[src/rtl/jtag_master.sv]
// jtag_master: parametrised JTAG TAP master.
//
// Drives TCK/TMS/TDI and captures TDO for four operations: IR scan, DR scan,
// TAP reset and Run-Test/Idle clocking. Every completed operation leaves the
// TAP parked in Run-Test/Idle. TCK is derived from clk: each TCK cycle is DIV
// clk cycles low followed by DIV clk cycles high.
//
// Ports:
//   clk    system clock (only clock in the block)
//   rst    asynchronous active-low reset
//   start  one-cycle command strobe, accepted only while idle
//   op     00 IR scan, 01 DR scan, 10 TAP reset, 11 idle clocks
//   len    scan length (00/01) or TCK count (11)
//   wdata  TDI data, shifted out LSB first
//   busy   operation in progress
//   done   one-cycle completion pulse
//   err    one-cycle pulse when a scan command is rejected
//   rdata  captured TDO, bit i sampled in shift cycle i
//   tck    JTAG clock
//   tms    JTAG mode select
//   tdi    JTAG data to the target
//   tdo    JTAG data from the target
module jtag_master #(
  parameter int SHIFT_W = 32,
  parameter int LEN_W   = 16,
  parameter int DIV     = 4
) (
  input  logic               clk,
  input  logic               rst,
  input  logic               start,
  input  logic [1:0]         op,
  input  logic [LEN_W-1:0]   len,
  input  logic [SHIFT_W-1:0] wdata,
  output logic               busy,
  output logic               done,
  output logic               err,
  output logic [SHIFT_W-1:0] rdata,
  output logic               tck,
  output logic               tms,
  output logic               tdi,
  input  logic               tdo
);

  localparam int DIV_W = (DIV > 1) ? $clog2(DIV) : 1;

  typedef enum logic [1:0] {
    OP_IR    = 2'b00,
    OP_DR    = 2'b01,
    OP_RESET = 2'b10,
    OP_IDLE  = 2'b11
  } op_e;

  typedef enum logic [1:0] {
    S_IDLE,
    S_RUN,
    S_FINISH
  } state_e;

  state_e             state;
  op_e                op_q;
  logic [LEN_W-1:0]   len_q;
  logic [LEN_W-1:0]   total_q;   // TCK cycles in the latched operation
  logic [LEN_W-1:0]   tck_idx;   // index of the TCK cycle currently on the pins
  logic [DIV_W-1:0]   div_cnt;
  logic               primed;    // first RUN cycle has driven the pins
  logic               reject_q;
  logic [SHIFT_W-1:0] wdata_q;   // shifts right; bit 0 is the next TDI bit
  logic [SHIFT_W-1:0] cap_mask;  // one-hot position of the next captured bit

  logic [1:0]         step_cur;  // {shift, tms} of the current TCK cycle
  logic [1:0]         step_nxt;  // {shift, tms} of the next TCK cycle
  logic [LEN_W-1:0]   nxt_idx;
  logic [SHIFT_W-1:0] wdata_adv;
  logic [LEN_W-1:0]   total_in;
  logic               scan_in;
  logic               bad_len;

  // TMS value and shift flag for TCK cycle i of an operation.
  function automatic logic [1:0] step_at(op_e o, logic [LEN_W-1:0] n,
                                         logic [LEN_W-1:0] i);
    logic [LEN_W-1:0] pre;
    logic             shift;
    logic             t;
    shift = 1'b0;
    t     = 1'b0;
    pre   = (o == OP_IR) ? LEN_W'(4) : LEN_W'(3);
    case (o)
      OP_IR, OP_DR: begin
        if (i < pre) begin
          // IR entry is 1,1,0,0; DR entry is 1,0,0.
          t = (o == OP_IR) ? (i < LEN_W'(2)) : (i == '0);
        end else if (i < pre + n) begin
          shift = 1'b1;
          t     = (i == pre + n - LEN_W'(1));  // last shift exits to Exit1
        end else begin
          t = (i == pre + n);                  // Update, then Run-Test/Idle
        end
      end
      OP_RESET: t = (i < LEN_W'(5));
      default:  t = 1'b0;
    endcase
    return {shift, t};
  endfunction

  // NOTE: every signal in this block is assigned on every path, so no latch
  // is inferred.
  always_comb begin
    step_cur  = primed ? step_at(op_q, len_q, tck_idx) : 2'b00;
    nxt_idx   = primed ? tck_idx + LEN_W'(1) : '0;
    step_nxt  = step_at(op_q, len_q, nxt_idx);
    wdata_adv = step_cur[1] ? (wdata_q >> 1) : wdata_q;
    scan_in   = (op[1] == 1'b0);
    bad_len   = (len == '0) || (len > LEN_W'(SHIFT_W));
    case (op)
      2'b00:   total_in = len + LEN_W'(6);
      2'b01:   total_in = len + LEN_W'(5);
      2'b10:   total_in = LEN_W'(6);
      default: total_in = len;
    endcase
  end

  // NOTE: all state uses non-blocking assignments so every register samples
  // pre-edge values regardless of statement order.
  always_ff @(posedge clk or negedge rst) begin
    if (!rst) begin
      state    <= S_IDLE;
      op_q     <= OP_IR;
      len_q    <= '0;
      total_q  <= '0;
      tck_idx  <= '0;
      div_cnt  <= '0;
      primed   <= 1'b0;
      reject_q <= 1'b0;
      wdata_q  <= '0;
      cap_mask <= '0;
      busy     <= 1'b0;
      done     <= 1'b0;
      err      <= 1'b0;
      rdata    <= '0;
      tck      <= 1'b0;
      tms      <= 1'b1;
      tdi      <= 1'b0;
    end else begin
      done <= 1'b0;
      err  <= 1'b0;
      case (state)
        S_IDLE: begin
          if (start) begin
            op_q     <= op_e'(op);
            len_q    <= len;
            total_q  <= total_in;
            wdata_q  <= wdata;
            tck_idx  <= '0;
            div_cnt  <= '0;
            primed   <= 1'b0;
            reject_q <= 1'b0;
            if (scan_in && bad_len) begin
              reject_q <= 1'b1;
              state    <= S_FINISH;
            end else if (!scan_in && op[0] && len == '0) begin
              state <= S_FINISH;  // zero idle clocks: just acknowledge
            end else begin
              state <= S_RUN;
              if (scan_in) begin
                rdata    <= '0;
                cap_mask <= SHIFT_W'(1);
              end
            end
          end
        end

        S_FINISH: begin
          err   <= reject_q;
          done  <= !reject_q;
          state <= S_IDLE;
        end

        S_RUN: begin
          if (!primed) begin
            // Put TCK cycle 0 on the pins; its low half starts now.
            primed <= 1'b1;
            busy   <= 1'b1;
            tck    <= 1'b0;
            tms    <= step_nxt[0];
            tdi    <= step_nxt[1] & wdata_q[0];
          end else if (div_cnt != DIV_W'(DIV - 1)) begin
            div_cnt <= div_cnt + 1'b1;
          end else begin
            div_cnt <= '0;
            if (!tck) begin
              tck <= 1'b1;
              if (step_cur[1] && tdo) begin
                rdata <= rdata | cap_mask;
              end
            end else begin
              tck <= 1'b0;
              if (step_cur[1]) begin
                cap_mask <= cap_mask << 1;
              end
              if (tck_idx == total_q - LEN_W'(1)) begin
                busy  <= 1'b0;
                done  <= 1'b1;
                tms   <= 1'b0;
                tdi   <= 1'b0;
                state <= S_IDLE;
              end else begin
                tck_idx <= nxt_idx;
                tms     <= step_nxt[0];
                tdi     <= step_nxt[1] & wdata_adv[0];
                wdata_q <= wdata_adv;
              end
            end
          end
        end

        default: state <= S_IDLE;
      endcase
    end
  end

endmodule

[config.mk]
export PLATFORM = asap7
export DESIGN_NAME = jtag_master
export DESIGN_NICKNAME = d
export VERILOG_FILES = /design/src/rtl/jtag_master.sv
export SDC_FILE = /design/constraint.sdc
export NUM_CORES = 1
export LEC_CHECK = 0
export BUFFER_PORTS_ARGS = -buffer_cell BUFx2_ASAP7_75t_R
export CORE_MARGIN = 2
export CORE_UTILIZATION = 55
export CORNER = TC
export DETAILED_ROUTE_END_ITERATION = 8
export PLACE_DENSITY = 0.88
export SYNTH_ARGS = -nofsm -noshare
export SYNTH_HDL_FRONTEND = slang
export SYNTH_SLANG_ARGS = --single-unit
[constraint.sdc]
# times in ps, capacitances in fF
create_clock -name clk -period 500 [get_ports clk]
set_input_delay 75 -clock clk [delete_from_list [all_inputs] [get_ports clk]]
set_output_delay 75 -clock clk [all_outputs]
set_load 1 [all_outputs]
[asap7_excerpts/config.mk]
# Some lines of asap7/config.mk
# The design's config.mk overrides what is set with ?=.
export DONT_USE_CELLS          = *x1p*_ASAP7* *xp*_ASAP7*
export DONT_USE_CELLS          += SDF* ICG*
export PLACE_DENSITY ?= 0.60
export MIN_ROUTING_LAYER       ?= M2
export MIN_CLK_ROUTING_LAYER   ?= M4
export MAX_ROUTING_LAYER       ?= M7
[asap7_excerpts/tech.lef]
# Some lines of asap7/lef/asap7_tech_1x_201209.lef
LAYER M2
  TYPE ROUTING ;
  DIRECTION HORIZONTAL ;
  WIDTH 0.018 ;
  PITCH 0.045 0.036 ;
END M2
LAYER M3
  TYPE ROUTING ;
  DIRECTION VERTICAL ;
  PITCH 0.036 ;
  WIDTH 0.018 ;
END M3
LAYER M4
  TYPE ROUTING ;
  DIRECTION HORIZONTAL ;
  PITCH 0.048 ;
  WIDTH 0.024 ;
END M4
LAYER M5
  TYPE ROUTING ;
  DIRECTION VERTICAL ;
  PITCH 0.048 ;
  WIDTH 0.024 ;
END M5
LAYER M6
  TYPE ROUTING ;
  DIRECTION HORIZONTAL ;
  PITCH 0.064 ;
  WIDTH 0.032 ;
END M6
LAYER M7
  TYPE ROUTING ;
  DIRECTION VERTICAL ;
  PITCH 0.064 ;
  WIDTH 0.032 ;
  TYPE ROUTING ;
  DIRECTION VERTICAL ;
END M7
# Some lines of asap7/lef/asap7sc7p5t_28_R_1x_220121a.lef
SITE asap7sc7p5t
  CLASS CORE ;
  SIZE 0.054 BY 0.270 ;
END asap7sc7p5t
[asap7_excerpts/setRC.tcl]
# Some lines of asap7/setRC.tcl
# kohm/um and fF/um, for estimates until the routed wires are extracted.
set_layer_rc -layer M2 -resistance 4.62311E-02 -capacitance 1.84542E-01
set_layer_rc -layer M3 -resistance 3.63251E-02 -capacitance 1.53955E-01
set_layer_rc -layer M4 -resistance 2.03083E-02 -capacitance 1.89434E-01
set_layer_rc -layer M5 -resistance 1.93005E-02 -capacitance 1.71593E-01
set_layer_rc -layer M6 -resistance 1.18619E-02 -capacitance 1.76146E-01
set_layer_rc -layer M7 -resistance 1.25311E-02 -capacitance 1.47030E-01
set_wire_rc -signal -resistance 3.23151E-02 -capacitance 1.73323E-01
set_wire_rc -clock -resistance 5.13971E-02 -capacitance 1.44549E-01
[asap7_excerpts/cells.lib]
/* An excerpt, not the whole library; the values are those that the flow read. It holds, for a
   selection of cell families, the type with the most total area after synthesis of run 1. Some
   cells of the worst setup path after synthesis of run 1 are included. Delay tables are given for
   some arcs of that path. Where several tables fit an arc's edges, the slowest sets its delay;
   tables that set no delay on this path are left out. The other tables are samples, cut to their
   first index points. Units and nominal conditions, the same in each file, are given once. Other
   cells, attributes and tables are omitted. */
/* asap7/lib/NLDM/asap7sc7p5t_AO_RVT_TT_nldm_211120.lib.gz */
library (asap7sc7p5t_AO_RVT_TT_nldm_211120) {
  delay_model : table_lookup;
  capacitive_load_unit (1,ff);
  leakage_power_unit : "1pW";
  time_unit : "1ps";
  voltage_unit : "1V";
  input_threshold_pct_fall : 50;
  input_threshold_pct_rise : 50;
  nom_temperature : 25;
  nom_voltage : 0.7;
  output_threshold_pct_fall : 50;
  output_threshold_pct_rise : 50;
  slew_lower_threshold_pct_fall : 10;
  slew_lower_threshold_pct_rise : 10;
  slew_upper_threshold_pct_fall : 90;
  slew_upper_threshold_pct_rise : 90;
  operating_conditions (PVT_0P7V_25C) {
    process : 1;
    temperature : 25;
    voltage : 0.7;
  }
  lu_table_template (delay_template_7x7_x1) {
    variable_1 : input_net_transition;
    variable_2 : total_output_net_capacitance;
  }
  cell (AO211x2_ASAP7_75t_R) {
    area : 0.23328;
    pin (Y) {
      direction : output;
      function : "(A1 * A2) + (B) + (C)";
      timing () {
        related_pin : "B";
        timing_sense : positive_unate;
        timing_type : combinational;
        when : "(A1 * !A2 * !C)";
        cell_fall (delay_template_7x7_x1) {
          index_1 ("5, 10, 20, 40, 80, 160, 320");
          index_2 ("1.44, 2.88, 5.76, 11.52, 23.04, 46.08, 92.16");
          values ( \
            "23.6609, 27.1144, 32.8475, 42.9282, 61.9495, 99.4853, 174.362", \
            "24.9436, 28.4097, 34.1446, 44.2243, 63.2577, 100.794, 175.673", \
            "27.4409, 30.8965, 36.6378, 46.7245, 65.7592, 103.3, 178.177", \
            "31.7855, 35.3094, 41.164, 51.2613, 70.3104, 107.867, 182.748", \
            "37.841, 41.509, 47.4799, 57.8115, 77.0859, 114.71, 189.535", \
            "45.6947, 49.5234, 55.7742, 66.2762, 85.5996, 123.534, 198.533", \
            "55.2529, 59.6668, 66.4016, 77.3183, 96.8263, 134.542, 209.512" \
          );
        }
      }
    }
    pin (A1) {
      direction : input;
      capacitance : 0.904652;
    }
    pin (A2) {
      direction : input;
      capacitance : 0.85239;
    }
    pin (B) {
      direction : input;
      capacitance : 0.820134;
    }
    pin (C) {
      direction : input;
      capacitance : 0.859869;
    }
  }
  cell (AO21x1_ASAP7_75t_R) {
    area : 0.08748;
    leakage_power () {
      value : 121.333;
    }
    pin (Y) {
      direction : output;
      function : "(A1 * A2) + (B)";
    }
    pin (A1) {
      direction : input;
      capacitance : 0.556025;
    }
    pin (A2) {
      direction : input;
      capacitance : 0.57002;
    }
    pin (B) {
      direction : input;
      capacitance : 0.570737;
    }
  }
}
/* asap7/lib/NLDM/asap7sc7p5t_INVBUF_RVT_TT_nldm_220122.lib.gz */
library (asap7sc7p5t_INVBUF_RVT_TT_nldm_211120) {
  lu_table_template (delay_template_7x7_x1) {
    variable_1 : input_net_transition;
    variable_2 : total_output_net_capacitance;
  }
  cell (BUFx12f_ASAP7_75t_R) {
    area : 0.26244;
    pin (Y) {
      direction : output;
      function : "A";
      timing () {
        related_pin : "A";
        timing_sense : positive_unate;
        timing_type : combinational;
        cell_fall (delay_template_7x7_x1) {
          index_1 ("5, 10, 20, 40, 80, 160, 320");
          index_2 ("5.76, 11.52, 23.04, 46.08, 92.16, 184.32, 368.64");
          values ( \
            "16.2531, 18.6136, 22.5512, 29.5339, 42.7988, 68.9533, 121.104", \
            "18.1214, 20.4883, 24.4453, 31.4325, 44.7167, 70.8636, 122.995", \
            "21.6225, 23.9807, 27.9103, 34.9016, 48.1752, 74.3416, 126.496", \
            "27.5888, 30.0249, 34.0631, 41.1239, 54.4568, 80.5981, 132.747", \
            "35.7581, 38.3931, 42.6129, 49.87, 63.2443, 89.4197, 141.538", \
            "46.9161, 49.8208, 54.4359, 61.9201, 75.4442, 101.596, 153.748", \
            "62.2664, 65.6266, 70.7808, 78.7848, 92.6449, 118.666, 170.649" \
          );
        }
      }
    }
    pin (A) {
      direction : input;
      capacitance : 2.34288;
    }
  }
}
/* asap7/lib/NLDM/asap7sc7p5t_OA_RVT_TT_nldm_211120.lib.gz */
library (asap7sc7p5t_OA_RVT_TT_nldm_211120) {
  power_lut_template (power_template_7x7_x1) {
    variable_1 : input_transition_time;
    variable_2 : total_output_net_capacitance;
  }
  cell (OAI22x1_ASAP7_75t_R) {
    area : 0.1458;
    leakage_power () {
      value : 175.944;
    }
    pin (Y) {
      direction : output;
      function : "(!A1 * !A2) + (!B1 * !B2)";
      internal_power () {
        related_pin : "B2";
        when : "(!A1 * A2 * !B1)";
        rise_power (power_template_7x7_x1) {
          index_1 ("5, 10, 20");
          index_2 ("0.72, 1.44, 2.88");
          values ( \
            "0.38288, 0.383716, 0.385269", \
            "0.376819, 0.376965, 0.381142", \
            "0.371713, 0.373731, 0.37633" \
          );
        }
      }
    }
    pin (A1) {
      direction : input;
      capacitance : 1.07027;
    }
    pin (A2) {
      direction : input;
      capacitance : 1.2082;
    }
    pin (B1) {
      direction : input;
      capacitance : 0.978748;
    }
    pin (B2) {
      direction : input;
      capacitance : 1.12179;
    }
  }
}
/* asap7/lib/NLDM/asap7sc7p5t_SEQ_RVT_TT_nldm_220123.lib */
library (asap7sc7p5t_SEQ_RVT_TT_nldm_220123) {
  lu_table_template (delay_template_7x7) {
    variable_1 : input_net_transition;
    variable_2 : total_output_net_capacitance;
  }
  power_lut_template (passive_power_template_7x1) {
    variable_1 : input_transition_time;
  }
  cell (DFFASRHQNx1_ASAP7_75t_R) {
    area : 0.37908;
    leakage_power () {
      value : 288.555;
    }
    pin (QN) {
      direction : output;
      function : "IQN";
      timing () {
        related_pin : "CLK";
        timing_sense : non_unate;
        timing_type : rising_edge;
        cell_fall (delay_template_7x7) {
          index_1 ("5, 10, 20, 40, 80, 160, 320");
          index_2 ("0.72, 1.44, 2.88, 5.76, 11.52, 23.04, 46.08");
          values ( \
            "52.3163, 58.133, 67.2161, 80.6453, 102.26, 141.037, 216.121", \
            "54.0278, 59.8579, 68.9454, 82.3745, 103.994, 142.767, 217.848", \
            "57.3852, 63.2169, 72.3062, 85.7377, 107.359, 146.133, 221.215", \
            "63.0432, 68.8819, 77.9739, 91.4094, 113.046, 151.79, 226.828", \
            "71.2421, 77.1001, 86.1947, 99.6339, 121.274, 160.028, 235.072", \
            "82.509, 88.3227, 97.4044, 110.844, 132.466, 171.227, 246.26", \
            "97.6352, 103.419, 112.47, 125.896, 147.549, 186.348, 261.403" \
          );
        }
      }
    }
    pin (CLK) {
      direction : input;
      capacitance : 0.462899;
      internal_power () {
        when : "(!D * !RESETN * !SETN * !QN)";
        rise_power (passive_power_template_7x1) {
          index_1 ("5, 10, 20");
          values ( \
            "0.267014, 0.264108, 0.259228" \
          );
        }
      }
    }
    pin (D) {
      direction : input;
      capacitance : 0.561679;
    }
    pin (RESETN) {
      direction : input;
      capacitance : 0.73979;
    }
    pin (SETN) {
      direction : input;
      capacitance : 1.07945;
    }
    ff (IQN,IQNN) {
      clear : "!SETN";
      clocked_on : "CLK";
      next_state : "!D";
      preset : "!RESETN";
    }
  }
}
/* asap7/lib/NLDM/asap7sc7p5t_SIMPLE_RVT_TT_nldm_211120.lib.gz */
library (asap7sc7p5t_SIMPLE_RVT_TT_nldm_211120) {
  cell (XNOR2x2_ASAP7_75t_R) {
    area : 0.16038;
    leakage_power () {
      value : 236.537;
    }
    pin (Y) {
      direction : output;
      function : "(A * B) + (!A * !B)";
    }
    pin (A) {
      direction : input;
      capacitance : 0.972655;
    }
    pin (B) {
      direction : input;
      capacitance : 0.940348;
    }
  }
}
Use of the excerpt's cells after synthesis of run 1.
Cells by type: DFFASRHQNx1 (number 158, area of all instances 59.895 um^2); OAI22x1 (number 67, area of all instances 9.769 um^2); XNOR2x2 (number 57, area of all instances 9.142 um^2); AO21x1 (number 73, area of all instances 6.386 um^2); AO211x2 (number 8, area of all instances 1.866 um^2); BUFx12f (number 3, area of all instances 0.787 um^2); other types (37) (number 744, area of all instances 71.850 um^2); total (number 1110, area of all instances 159.695 um^2).

Worst setup path after synthesis of run 1, arc by arc. OpenSTA, ideal clock, no wires.

Path type: reg-to-reg. Launch clock arrival: 0.0 ps.

Arc by arc: DFFASRHQNx1 (pins CLK to QN, edges rise to fall, slew at the input 0.0 ps, fanout 1, load 1.20 fF, arc delay 54.5 ps); BUFx6f (pins A to Y, edges fall to fall, slew at the input 25.6 ps, fanout 9, load 5.54 fF, arc delay 25.0 ps); OR4x1 (pins C to Y, edges fall to fall, slew at the input 11.4 ps, fanout 1, load 1.20 fF, arc delay 40.0 ps); BUFx6f (pins A to Y, edges fall to fall, slew at the input 17.9 ps, fanout 8, load 7.29 fF, arc delay 23.7 ps); AOI211x1 (pins C to Y, edges fall to rise, slew at the input 13.1 ps, fanout 7, load 5.27 fF, arc delay 41.0 ps); XNOR2x2 (pins B to Y, edges rise to rise, slew at the input 76.5 ps, fanout 6, load 4.92 fF, arc delay 49.0 ps); OAI22x1 (pins B1 to Y, edges rise to fall, slew at the input 28.5 ps, fanout 1, load 0.40 fF, arc delay 13.3 ps); OA211x2 (pins C to Y, edges fall to fall, slew at the input 13.6 ps, fanout 1, load 1.06 fF, arc delay 38.8 ps); OA31x2 (pins A3 to Y, edges fall to fall, slew at the input 14.3 ps, fanout 2, load 1.39 fF, arc delay 26.0 ps); AO211x2 (pins B to Y, edges fall to fall, slew at the input 13.2 ps, fanout 2, load 1.42 fF, arc delay 25.7 ps); AO21x2 (pins A2 to Y, edges fall to fall, slew at the input 10.7 ps, fanout 3, load 2.12 fF, arc delay 26.8 ps); OR4x1 (pins C to Y, edges fall to fall, slew at the input 14.0 ps, fanout 1, load 1.20 fF, arc delay 40.6 ps); BUFx6f (pins A to Y, edges fall to fall, slew at the input 17.9 ps, fanout 5, load 8.98 fF, arc delay 24.9 ps); BUFx12f (pins A to Y, edges fall to fall, slew at the input 15.0 ps, fanout 10, load 9.79 fF, arc delay 21.5 ps); OAI22x1 (pins B1 to Y, edges fall to rise, slew at the input 11.2 ps, fanout 1, load 0.56 fF, arc delay 13.2 ps).

Arrival: 464.0 ps. Required time: 472.9 ps. Slack: 8.9 ps.

==> key figures, run 1 <==
Status
  – Outcome: complete, but fails checks
  – Failing checks: negative hold slack

Detailed routing
  – Initial DRC Count: 344
  – Vias: 11,850
  – First-pass iteration count of the detailed router: 4
  – Vias per cell: 7.94
  – Antenna viol nets, final: 0
  – Wire per inst: 2.30 um
  – Post-Route WL: 3.44 mm
  – DRC viols: 0

Worst setup path
  – Worst EP required: 567 ps
  – Critical path's top delay family: simple AND/OR/NAND/NOR gates
  – Max incr delay on CP: 79 ps
  – Crit Path Max Fanout: 31
  – Crit Path Class: reg -> reg
  – CP endpoint kind: flip-flop
  – Slowest CP cell: DFFASRHQNx1
  – WP data arrival: 556 ps
  – Startpoint types: flip-flop
  – Crit-path cells: AND5x1, AND5x1, AND5x2, AND2x2, AO221x1, AND4x1, AO21x1, AO21x1, BUFx6f, AO32x1
  – WP buf/inv: 1

Place
  – GP Congestion: 0.551
  – DP HPWL: 2.57 mm
  – I/O Buffers: 91

Timing
  – Hold Fails Final Rpt: 1
  – FMAX: 2050 MHz
  – Final min period: 489 ps
  – Worst slew pin tran: 227 ps
  – Clock Skews: 7.30 ps
  – Min Hold Slack: -1.61 ps
  – Final setup violation count: 0
  – Slew Limit Fails: 0
  – RSZ-0062 raised after global routing: no
  – Worst slew margin: 28.9%
  – TNS Setup: 0 ps
  – Fin crit share: 97.8%

Logic synthesis
  – Number of synthesized register bits: 158
  – FFs w/ async S/R, synth: 100%
  – Synth unique cells: 43
  – Top FF cell, synth: DFFASRHQNx1
  – Gate Count Post-Synth: 1,110
  – Post-Syn Area: 160 um^2
  – Sequential area share after synthesis: 37.5%
  – Avg Inst Size Synth: 0.144 um^2
  – Yosys warnings: 1

CTS
  – Total CTS buffers: 17
  – Root Driver: BUFx4
  – Hold_buf cts: 0
  – Reg clk slew, reported paths: 24 ps
  – Sink Count: 158
  – Number of setup buffers added after CTS: 0
  – Worst skew pair latency: 87 ps
  – CTS H-tree depth: 4
  – CTS tree: built
  – CTS max path bufs: 2

Die
  – Die W: 21.0 um
  – Core Area: 284 um^2
  – Initial Utilization: 56.3%
  – Die area: 443 um^2
  – Row cnt: 62
  – Chip Height: 21.0 um
  – I/O pin total: 92

Power and ir drop
  – Pwr dens: 10,000 nW/um^2
  – Leak: 132 nW
  – Tot Pwr: 0.00183 W
  – VDD IR-drop max: 4.23 mV

Global routing
  – Global-route wire length before repair: 5.41 mm
  – GRT Overall Usage: 9.30%
  – Largest net degree at the start of global routing: 74
  – Vias in the first global route: 10,652
  – Overflow after GRT: 0

Finish
  – Area grow syn2layout: 14.5%
  – Nets: 1,409
  – Ratio of cells with drive above 1 in the final layout: 32.2%
  – ANT cells: 0
  – Final Core Density: 64.4%

Worst hold path
  – Hold crit path type: in -> async

Job
  – Max-cap viol count: 0
-- power breakdown --
part	leakage (nW)	internal [W]	switching, W
sequential	24.9	0.000419	0.0000746
clock	7.97	0.000167	0.000192
combinational	99.1	0.000458	0.000521
total	132	0.00104	0.000787
-- worst reg2reg max path, stage by stage, from the launching register on --
cell         delay (ps)
DFFASRHQNx1          79
AND5x1               61
AND5x1               58
AND5x2               52
AND2x2               25
AO221x1              22
AND4x1               36
AO21x1               34
AO21x1               26
BUFx6f               26
AO32x1               51
-- placed cells by master (no fill, tap or decap), drive strengths merged, types with 31 or more instances in the layout --
| cell | synthesis | final |
|---|---|---|
| INV | 129 | 136 |
| TIEHI | 1 | 158 |
| OR3 | 47 | 47 |
| NOR2 | 39 | 39 |
| AND2 | 33 | 33 |
| DFFASRHQN | 158 | 158 |
| AO21 | 74 | 74 |
| NAND2 | 36 | 36 |
| XNOR2 | 57 | 57 |
| AND3 | 38 | 38 |
| OR4 | 31 | 31 |
| OAI21 | 38 | 38 |
| BUF | 94 | 180 |
| OAI22 | 67 | 67 |
-- per-layer routing --
| layer | vias to the layer above | global-route usage, % | wire [um] | part of all wire [%] |
|---|---|---|---|---|
| M1 | 4320 | - | - | - |
| M2 | 6538 | 20.5 | 1110 | 32 |
| M3 | 908 | 20.2 | 1810 | 53 |
| M4 | 84 | 2.47 | 427 | 12 |
| M5 | 0 | 1.83 | 96 | 2.8 |
| M6 | 0 | 0 | 0 | 0 |
| M7 | - | 0 | 0 | 0 |
-- worst paths after layout --
path	startpoint	end	slack, ps	depth (start not counted)
setup / recovery	total_q[2]	wdata_q[31]	11	10
hold / removal	rst	rdata[26]	-2	1
setup reg to reg	total_q[2]	wdata_q[31]	11	10
hold reg to reg	rdata[4]	rdata[4]	57	1
max in group asynchronous	rst	cap_mask[16]	333	2
min in group clk	wdata[23]	wdata_q[23]	11	2
-- what timing repair did --
action	4_1_cts	5_1_grt
resized for setup	0	2
hold endpoints to repair	0	0
setup endpoints to repair	0	14
-- cell usage after synthesis (2+ instances only) --
cell         count  area, um^2
BUFx2           74        5.39
AO22x1           4       0.525
AND2x2          33        2.89
MAJx2            2       0.262
AO221x1          8        1.17
BUFx6f           3       0.437
NOR3x1           6       0.962
OA31x2           4       0.875
XNOR2x2         57        9.14
AO211x2          8        1.87
AO222x2         30        5.25
DFFASRHQNx1    158        59.9
BUFx12f          3       0.787
NOR2x1          39        3.41
OA211x2         24        2.80
AND3x1          38        3.32
OR5x1            8       0.933
AO32x1           7       0.816
AND4x1          28        2.86
XOR2x2          30        4.81
BUFx3           13        1.14
AOI21x1         18        2.10
OAI22x1         67        9.77
OR2x2           19        1.66
NAND2x1         35        3.06
AND5x1          17        1.98
INVx1          129        5.64
OR3x1           47        4.11
AO21x1          73        6.39
OAI21x1         38        4.43
OR4x1           31        3.16
OA21x2          30        3.06
AOI22x1          4       0.583
AOI211x1        11        1.92
NAND3x1          6       0.962
-- flip-flops by register name (all words and copies together) (netlist names) --
signal,cells
busy,1
cap_mask,32
div_cnt,2
done,1
err,1
len_q,16
op_q,2
primed,1
rdata,32
reject_q,1
state,2
tck,1
tck_idx,16
tdi,1
tms,1
total_q,16
wdata_q,32
-- metrics by stage --
stage	cells	setup slack [ps]	hold WS [ps]	cell area, um^2
3_5_place_dp	1460	19.7	57.8	176
3_3_place_gp	1460	25.7	57.4	176
5_1_grt	1492	2.76	4.06	183
4_1_cts	1492	15.5	8.86	183
6_report	1492	11.2	-1.61	183
2_1_floorplan	1267	8.86	48.3	167
-- final cells by class --
type	instances	area (um^2)
Multi-Input combinational cell	728	86.3
Tap cell	124	3.62
Fill cell	1268	101
Inverter	129	5.64
Sequential cell	158	59.9
Clock buffer	17	3.37
Tie cell	158	6.91
Timing Repair Buffer	163	13.5
Clock inverter	15	3.57
-- cells by family (layout without fill, tap and decap cells) --
| family | Yosys count | after routing | synth area share, % |
|---|---|---|---|
| AOI/OAI and AO/OA | 330 | 330 | 26.5 |
| xor gates and xnor gates | 87 | 87 | 8.74 |
| adders and majority gates | 2 | 2 | 0.164 |
| buffers and inverters | 223 | 324 | 8.46 |
| DFF | 158 | 158 | 37.5 |
| other | 1 | 158 | 0.0274 |
| and+or+nand+nor | 309 | 309 | 18.6 |
Note: power is estimated with default switching activity, not from simulation.
==> inputs of run 2 (changes only) <==
--- a/config.mk
+++ b/config.mk
@@ -6,11 +6,12 @@
 export NUM_CORES = 1
 export LEC_CHECK = 0
 export BUFFER_PORTS_ARGS = -buffer_cell BUFx2_ASAP7_75t_R
+export CAP_MARGIN = 40
 export CORE_MARGIN = 2
 export CORE_UTILIZATION = 55
 export CORNER = TC
 export DETAILED_ROUTE_END_ITERATION = 8
-export PLACE_DENSITY = 0.88
+export PLACE_DENSITY = 0.86
 export SYNTH_ARGS = -nofsm -noshare
 export SYNTH_HDL_FRONTEND = slang
 export SYNTH_SLANG_ARGS = --single-unit
==> run 2 against run 1 <==
Against the previous run: the run ends with negative setup slack unresolved; clock power increased by 1%; utilization decreased by 0.082 points; power increased by 0.46%; worst hold slack improved by 10 ps; register-to-register slack got worse by 13 ps; critical endpoint is now rdata[9]; global-route usage increased by 0.067 points; critical path depth increased by 1; via count increased by 0.28%; count of clock-buffer cells in the layout unchanged; clock skew increased by 0.73 ps; first-iteration DRC count increased by 9.6%.
==> key figures, run 2 (synthesis results as in run 1) <==
Place
  – DP HPWL: 2.57 mm (about the same)
  – I/O Buffers: 91 (unchanged)
  – GP Congestion: 0.569 (was 0.551)
  – Cell Area, Placed: 175 um^2 (was 176 um^2)

Global routing
  – Global-route wire length before repair: 5.45 mm (was 5.41 mm)
  – GR Util M4: 2.35% (was 2.47%)
  – Largest net degree at the start of global routing: 67 (was 74)
  – GR peak layer: M2 (unchanged)
  – Vias in the first global route: 10,724 (was 10,652)
  – Overflow after GRT: 0 (unchanged)
  – M2 GRT Util: 21.1% (was 20.5%)
  – GR Util M3: 19.8% (was 20.2%)
  – GRT Overall Usage: 9.37% (was 9.30%)

Timing
  – Worst Setup Slack, final: -1.53 ps (was 11.2 ps)
  – Clock Skews: 8.02 ps (was 7.30 ps)
  – Worst slew pin tran: 155 ps (was 227 ps)
  – Worst slew margin: 51.7% (was 28.9%)
  – Fin crit share: 100% (was 97.8%)
  – RSZ-0062 raised after global routing: no (unchanged)
  – FMAX: 1990 MHz (was 2050 MHz)
  – TNS Setup: -2.67 ps (was 0 ps)
  – Final min period: 502 ps (was 489 ps)
  – Final setup violation count: 4 (was 0)
  – Hold Fails Final Rpt: 0 (was 1)
  – Slew Limit Fails: 0 (unchanged)

Job
  – Max-cap viol count: 0 (unchanged)

Worst setup path
  – Crit Path Class: reg -> reg (unchanged)
  – WP data arrival: 564 ps (was 556 ps)
  – Crit Path Max Fanout: 32 (was 31)
  – Setup slack, reg-to-reg: -2 ps (was 11 ps)
  – Startpoint types: flip-flop (unchanged)
  – CP endpoint kind: flip-flop (unchanged)
  – Worst EP required: 562 ps (was 567 ps)

Die
  – Core Area: 284 um^2 (unchanged)
  – Die W: 21.0 um (unchanged)
  – Row cnt: 62 (unchanged)
  – Die area: 443 um^2 (unchanged)
  – Chip Height: 21.0 um (unchanged)
  – I/O pin total: 92 (unchanged)
  – Initial Utilization: 56.3% (unchanged)

Worst hold path
  – Hold crit path type: in -> reg (was in -> async)

Power and ir drop
  – Tot Pwr: 0.00184 W (was 0.00183 W)
  – Sw frac: 43.0% (about the same)
  – Leak: 131 nW (was 132 nW)
  – Reg power frac: 26.7% (was 26.9%)
  – Combinational share of power: 53.5% (was 53.4%)
  – VDD IR-drop max: 3.89 mV (was 4.23 mV)
  – P_int: 0.00105 W (was 0.00104 W)
  – Pwr dens: 10,100 nW/um^2 (was 10,000 nW/um^2)
  – Switching power: 0.000792 W (was 0.000787 W)
  – Clk pwr share: 19.8% (was 19.6%)

Detailed routing
  – Initial DRC Count: 377 (was 344)
  – Wire per inst: 2.33 um (was 2.30 um)
  – Antenna viol nets, final: 0 (unchanged)
  – First-pass iteration count of the detailed router: 4 (unchanged)
  – Post-Route WL: 3.47 mm (was 3.44 mm)
  – Vias per cell: 7.98 (was 7.94)
  – DRC viols: 0 (unchanged)
  – Vias: 11,883 (was 11,850)

CTS
  – Root Driver: BUFx4 (unchanged)
  – CTS max path bufs: 2 (unchanged)
  – CTS H-tree depth: 4 (unchanged)
  – Sink Count: 158 (unchanged)
  – Total CTS buffers: 17 (unchanged)
  – Reg clk slew, reported paths: 22 ps (was 24 ps)
  – Worst skew pair latency: 89 ps (was 87 ps)
  – Hold_buf cts: 0 (unchanged)
  – CTS tree: built (unchanged)

Finish
  – # fillers: 1,316 (was 1,268)
  – Largest regs: cap_mask (32), rdata (32), wdata_q (32) (unchanged)
  – Area grow syn2layout: 14.3% (was 14.5%)
  – Final Cell Area: 183 um^2 (about the same)
  – ANT cells: 0 (unchanged)
  – Register area: 59.9 um^2 (unchanged)
  – Nets: 1,407 (was 1,409)
  – Ratio of cells with drive above 1 in the final layout: 32.1% (was 32.2%)
  – Area of the multi-input gates: 86.3 um^2 (about the same)
  – Commonest non-fill, non-tap cells in the layout: DFFASRHQNx1, TIEHIx1, INVx1 (unchanged)

Status
  – Outcome: complete, but fails checks (unchanged)
  – Failing checks: negative setup slack (was negative hold slack)
## run 2: timing repair
| action | in CTS | in global routing |
|---|---|---|
| setup buffers | 0 | 2 |
| resized for setup | 0 | 3 |
| setup endpoints to repair | 0 | 14 |
## run 2: path summary, 6_finish.rpt
kind / cells past startpoint / to / start
worst min register to register: 1 / rdata[17] / rdata[17]
max in group asynchronous: 2 / wdata_q[13] / rst
worst min-delay path: 2 / wdata_q[17] / wdata[17]
min in group asynchronous: 1 / rdata[27] / rst
worst max register to register: 11 / rdata[9] / len_q[3]
worst max-delay path: 11 / rdata[9] / len_q[3]
## run 2: through the flow
stage | worst slack (ps) | instances | util, % | hold slack, ps
after floorplan | 8.86 | 1267 | - | 48.3
after global routing | 2.55 | 1490 | 64.3 | 4.91
final | -1.53 | 1490 | 64.3 | 8.79
after CTS | 8.59 | 1488 | 64.2 | 8.61
after global placement | 21.9 | 1456 | 61.8 | 57.4
after detailed placement | 19.6 | 1456 | 61.8 | 57.5
## run 2: layer usage
metal  up-vias  wire length (um)  share of wire (%)
M4          99               419                 12
M5           2               112                3.2
M6           0                 0                  0
M3         876              1800                 52
M7           -                 0                  0
M2        6590              1140                 33
M1        4316                 -                  -
## run 2: critical path, cell delays in order (launching register included)
cell and delay (ps):
DFFASRHQNx1 63, OR4x2 59, AO211x2 34, OR4x2 59, AND4x1 24, AO21x1 25
OA31x2 30, AO211x2 28, AO21x2 29, OR4x1 39, BUFx8 35, OAI22x1 26
## run 2: area by class of cell
cell class                 count  area share [%]
clock buffer                  17            1.84
tie                          158            3.79
multi-input combinational    728            47.3
timing repair buffer         161            7.28
tap                          124            1.98
sequential                   158            32.8
clock inverter                15            1.96
inverter                     129            3.09
## run 2: power by group through the flow
stage | clock network, W | registers (W) | logic [W]
finish | 0.000364 | 0.000491 | 0.000985
global route | 0.000376 | 0.000497 | 0.00102
CTS | 0.000365 | 0.000492 | 0.000972
detailed placement | 0 | 0.000499 | 0.000967
global placement | 0 | 0.000497 | 0.000955
floorplan | 0 | 0.000487 | 0.000858
==> inputs of run 3 (changes only) <==
--- a/config.mk
+++ b/config.mk
@@ -8,10 +8,11 @@
 export BUFFER_PORTS_ARGS = -buffer_cell BUFx2_ASAP7_75t_R
 export CAP_MARGIN = 40
 export CORE_MARGIN = 2
-export CORE_UTILIZATION = 55
+export CORE_UTILIZATION = 60
 export CORNER = TC
 export DETAILED_ROUTE_END_ITERATION = 8
-export PLACE_DENSITY = 0.86
+export MAX_ROUTING_LAYER = M5
+export PLACE_DENSITY = 0.88
 export SYNTH_ARGS = -nofsm -noshare
 export SYNTH_HDL_FRONTEND = slang
 export SYNTH_SLANG_ARGS = --single-unit
==> constraint.sdc (replaced) <==
# times in ps, capacitances in fF
create_clock -name clk -period 540 [get_ports clk]
set_input_delay 81 -clock clk [delete_from_list [all_inputs] [get_ports clk]]
set_output_delay 81 -clock clk [all_outputs]
set_load 1 [all_outputs]
==> run 3 against run 2 <==
Against the previous run: the run still ends with negative setup slack unresolved; setup slack got worse by 1.2 ps; critical path depth did not move; die area fell by 6.8%; critical path type unchanged; routed wire length fell by 2.6%; via count fell by 1.4%; global-route usage rose by 3.2 points; combinational power fell by 11%; fmax fell by 7.6%; sequential share of layout area rose by 0.39 points; power fell by 8.7%; critical endpoint is now rdata[10].
==> key figures, run 3 (synthesis results as in run 1) <==
Power and ir drop
  – Leak: 128 nW (was 131 nW)
  – VDD IR-drop max: 3.98 mV (was 3.89 mV)
  – Pwr dens: 9310 nW/um^2 (was 10,100 nW/um^2)
  – Tot Pwr: 0.00168 W (was 0.00184 W)

Die
  – Core Area: 259 um^2 (was 284 um^2)
  – Die area: 413 um^2 (was 443 um^2)
  – Row cnt: 59 (was 62)
  – Die W: 20.3 um (was 21.0 um)
  – Initial Utilization: 61.7% (was 56.3%)
  – Chip Height: 20.3 um (was 21.0 um)
  – I/O pin total: 92 (unchanged)

Timing
  – Hold Fails Final Rpt: 0 (unchanged)
  – Worst slew margin: 37.5% (was 51.7%)
  – Slew Limit Fails: 0 (unchanged)
  – RSZ-0062 raised after global routing: no (unchanged)
  – Fin crit share: 101% (was 100%)
  – Final min period: 543 ps (was 502 ps)
  – Min Hold Slack: 6.40 ps (was 8.79 ps)
  – Final setup violation count: 8 (was 4)
  – Worst Setup Slack, final: -2.75 ps (was -1.53 ps)
  – Worst slew pin tran: 200 ps (was 155 ps)
  – Clock Skews: 6.70 ps (was 8.02 ps)
  – FMAX: 1840 MHz (was 1990 MHz)

Detailed routing
  – Post-Route WL: 3.38 mm (was 3.47 mm)
  – Antenna viol nets, final: 0 (unchanged)
  – Wire per inst: 2.31 um (was 2.33 um)
  – DRC viols: 0 (unchanged)
  – Vias: 11,714 (was 11,883)
  – First-pass iteration count of the detailed router: 4 (unchanged)
  – Vias per cell: 8.00 (was 7.98)
  – Initial DRC Count: 396 (was 377)

Finish
  – ANT cells: 0 (unchanged)
  – Final Cell Area: 180 um^2 (was 183 um^2)
  – Nets: 1,387 (was 1,407)
  – Ratio of cells with drive above 1 in the final layout: 30.9% (was 32.1%)
  – # fillers: 1,200 (was 1,316)
  – Largest regs: cap_mask (32), rdata (32), wdata_q (32) (unchanged)
  – Commonest non-fill, non-tap cells in the layout: DFFASRHQNx1, TIEHIx1, INVx1 (unchanged)
  – Area grow syn2layout: 13.0% (was 14.3%)

CTS
  – CTS H-tree depth: 4 (unchanged)
  – CTS max path bufs: 2 (unchanged)
  – Root Driver: BUFx4 (unchanged)
  – Sink Count: 158 (unchanged)
  – Total CTS buffers: 17 (unchanged)
  – CTS tree: built (unchanged)
  – Worst skew pair latency: 87 ps (was 89 ps)
  – Reg clk slew, reported paths: 19 ps (was 22 ps)

Job
  – Max-cap viol count: 0 (unchanged)

Worst setup path
  – WP data arrival: 604 ps (was 564 ps)
  – Crit Path Class: reg -> reg (unchanged)
  – Slowest CP cell: OR4x1 (was DFFASRHQNx1)
  – CP endpoint kind: flip-flop (unchanged)
  – Crit Path Max Fanout: 32 (unchanged)
  – Most used cell, CP: OR4x1
  – Critical path's top delay family: simple AND/OR/NAND/NOR gates (unchanged)
  – Max incr delay on CP: 71 ps (was 63 ps)
  – WP buf/inv: 1 (unchanged)
  – Worst EP required: 601 ps (was 562 ps)
  – Startpoint types: flip-flop (unchanged)
  – Crit-path cells: OR4x1, AO211x2, OR4x1, AND4x1, AO21x1, OA31x2, AO211x2, AO21x2, OR4x1, BUFx6f, OAI22x1 (was OR4x2, AO211x2, OR4x2, AND4x1, AO21x1, OA31x2, AO211x2, AO21x2, OR4x1, BUFx8, OAI22x1)

Status
  – Outcome: complete, but fails checks (unchanged)
  – Failing checks: negative setup slack (unchanged)

Global routing
  – Largest net degree at the start of global routing: 100 (was 67)
  – Vias in the first global route: 10,544 (was 10,724)
  – GRT Overall Usage: 12.6% (was 9.37%)
  – Overflow after GRT: 0 (unchanged)
  – Global-route wire length before repair: 5.32 mm (was 5.45 mm)

Place
  – DP HPWL: 2.51 mm (was 2.57 mm)
  – GP Congestion: 0.627 (was 0.569)
  – Cell Area, Placed: 173 um^2 (was 175 um^2)
  – I/O Buffers: 91 (unchanged)

Worst hold path
  – Hold crit path type: in -> async (was in -> reg)
## run 3: report_power, final
part / leakage, nW / internal, W / total, W / switching (W)
Clock: 8.00 / 0.000155 / 0.000335 / 0.000179
Combinational: 95.2 / 0.000413 / 0.000877 / 0.000464
Sequential: 24.9 / 0.000388 / 0.000468 / 0.0000802
Total: 128 / 0.000956 / 0.00168 / 0.000723
## run 3: per-stage QoR
stage | setup WS (ps) | util [%] | TNS (ps) | instances
after CTS | 23.0 | 69.5 | 0 | 1460
after detailed placement | 26.6 | 66.9 | 0 | 1428
after global placement | 33.6 | 66.9 | 0 | 1428
after floorplan | 48.9 | - | 0 | 1267
after global routing | 0.329 | 69.7 | 0 | 1464
final | -2.75 | 69.7 | -15.0 | 1464
## run 3: repair_timing
action                                  4_1_cts  5_1_grt
hold buffers                                  0        0
endpoints found under the setup margin        0        9
resized for setup                             0        0
setup buffers                                 0        4
## run 3: worst paths after layout
path                       slack (ps)      start  cells after the start     endpoint
hold reg to reg                    57   rdata[1]                      1     rdata[1]
min in group clk                   17  wdata[19]                      2  wdata_q[19]
setup reg to reg                   -3   len_q[5]                     11    rdata[10]
max in group asynchronous         371        rst                      2  cap_mask[1]
hold / removal                      6        rst                      1   total_q[3]
setup / recovery                   -3   len_q[5]                     11    rdata[10]
## run 3: metal layers
layer  GRT usage (%)  routed length (um)  part of all wire (%)  up-vias
M1                 -                   -                     -     4276
M2              21.8                1120                    33     6461
M3              20.3                1730                    51      885
M4              2.49                 419                    12       92
M5              2.38                 109                   3.2        0
M6                 -                   0                     0        0
M7                 -                   0                     0        -
## run 3: layout make-up
class	count	area (um^2)	share of cell area (%)
Clock buffer	17	3.37	1.87
Clock inverter	15	3.43	1.90
Inverter	129	5.64	3.13
Multi-Input combinational cell	728	86.2	47.8
Sequential cell	158	59.9	33.2
Tap cell	118	3.44	1.91
Tie cell	158	6.91	3.83
Timing Repair Buffer	141	11.5	6.38
## run 3: worst register-to-register path, delay by kind of cell (launching register included)
| family | cells | stage delay (ps) |
|---|---|---|
| and+or+nand+nor | 4 | 212 |
| AOI/OAI and AO/OA | 6 | 216 |
| DFF | 1 | 62 |
| buffers and inverters | 1 | 27 |
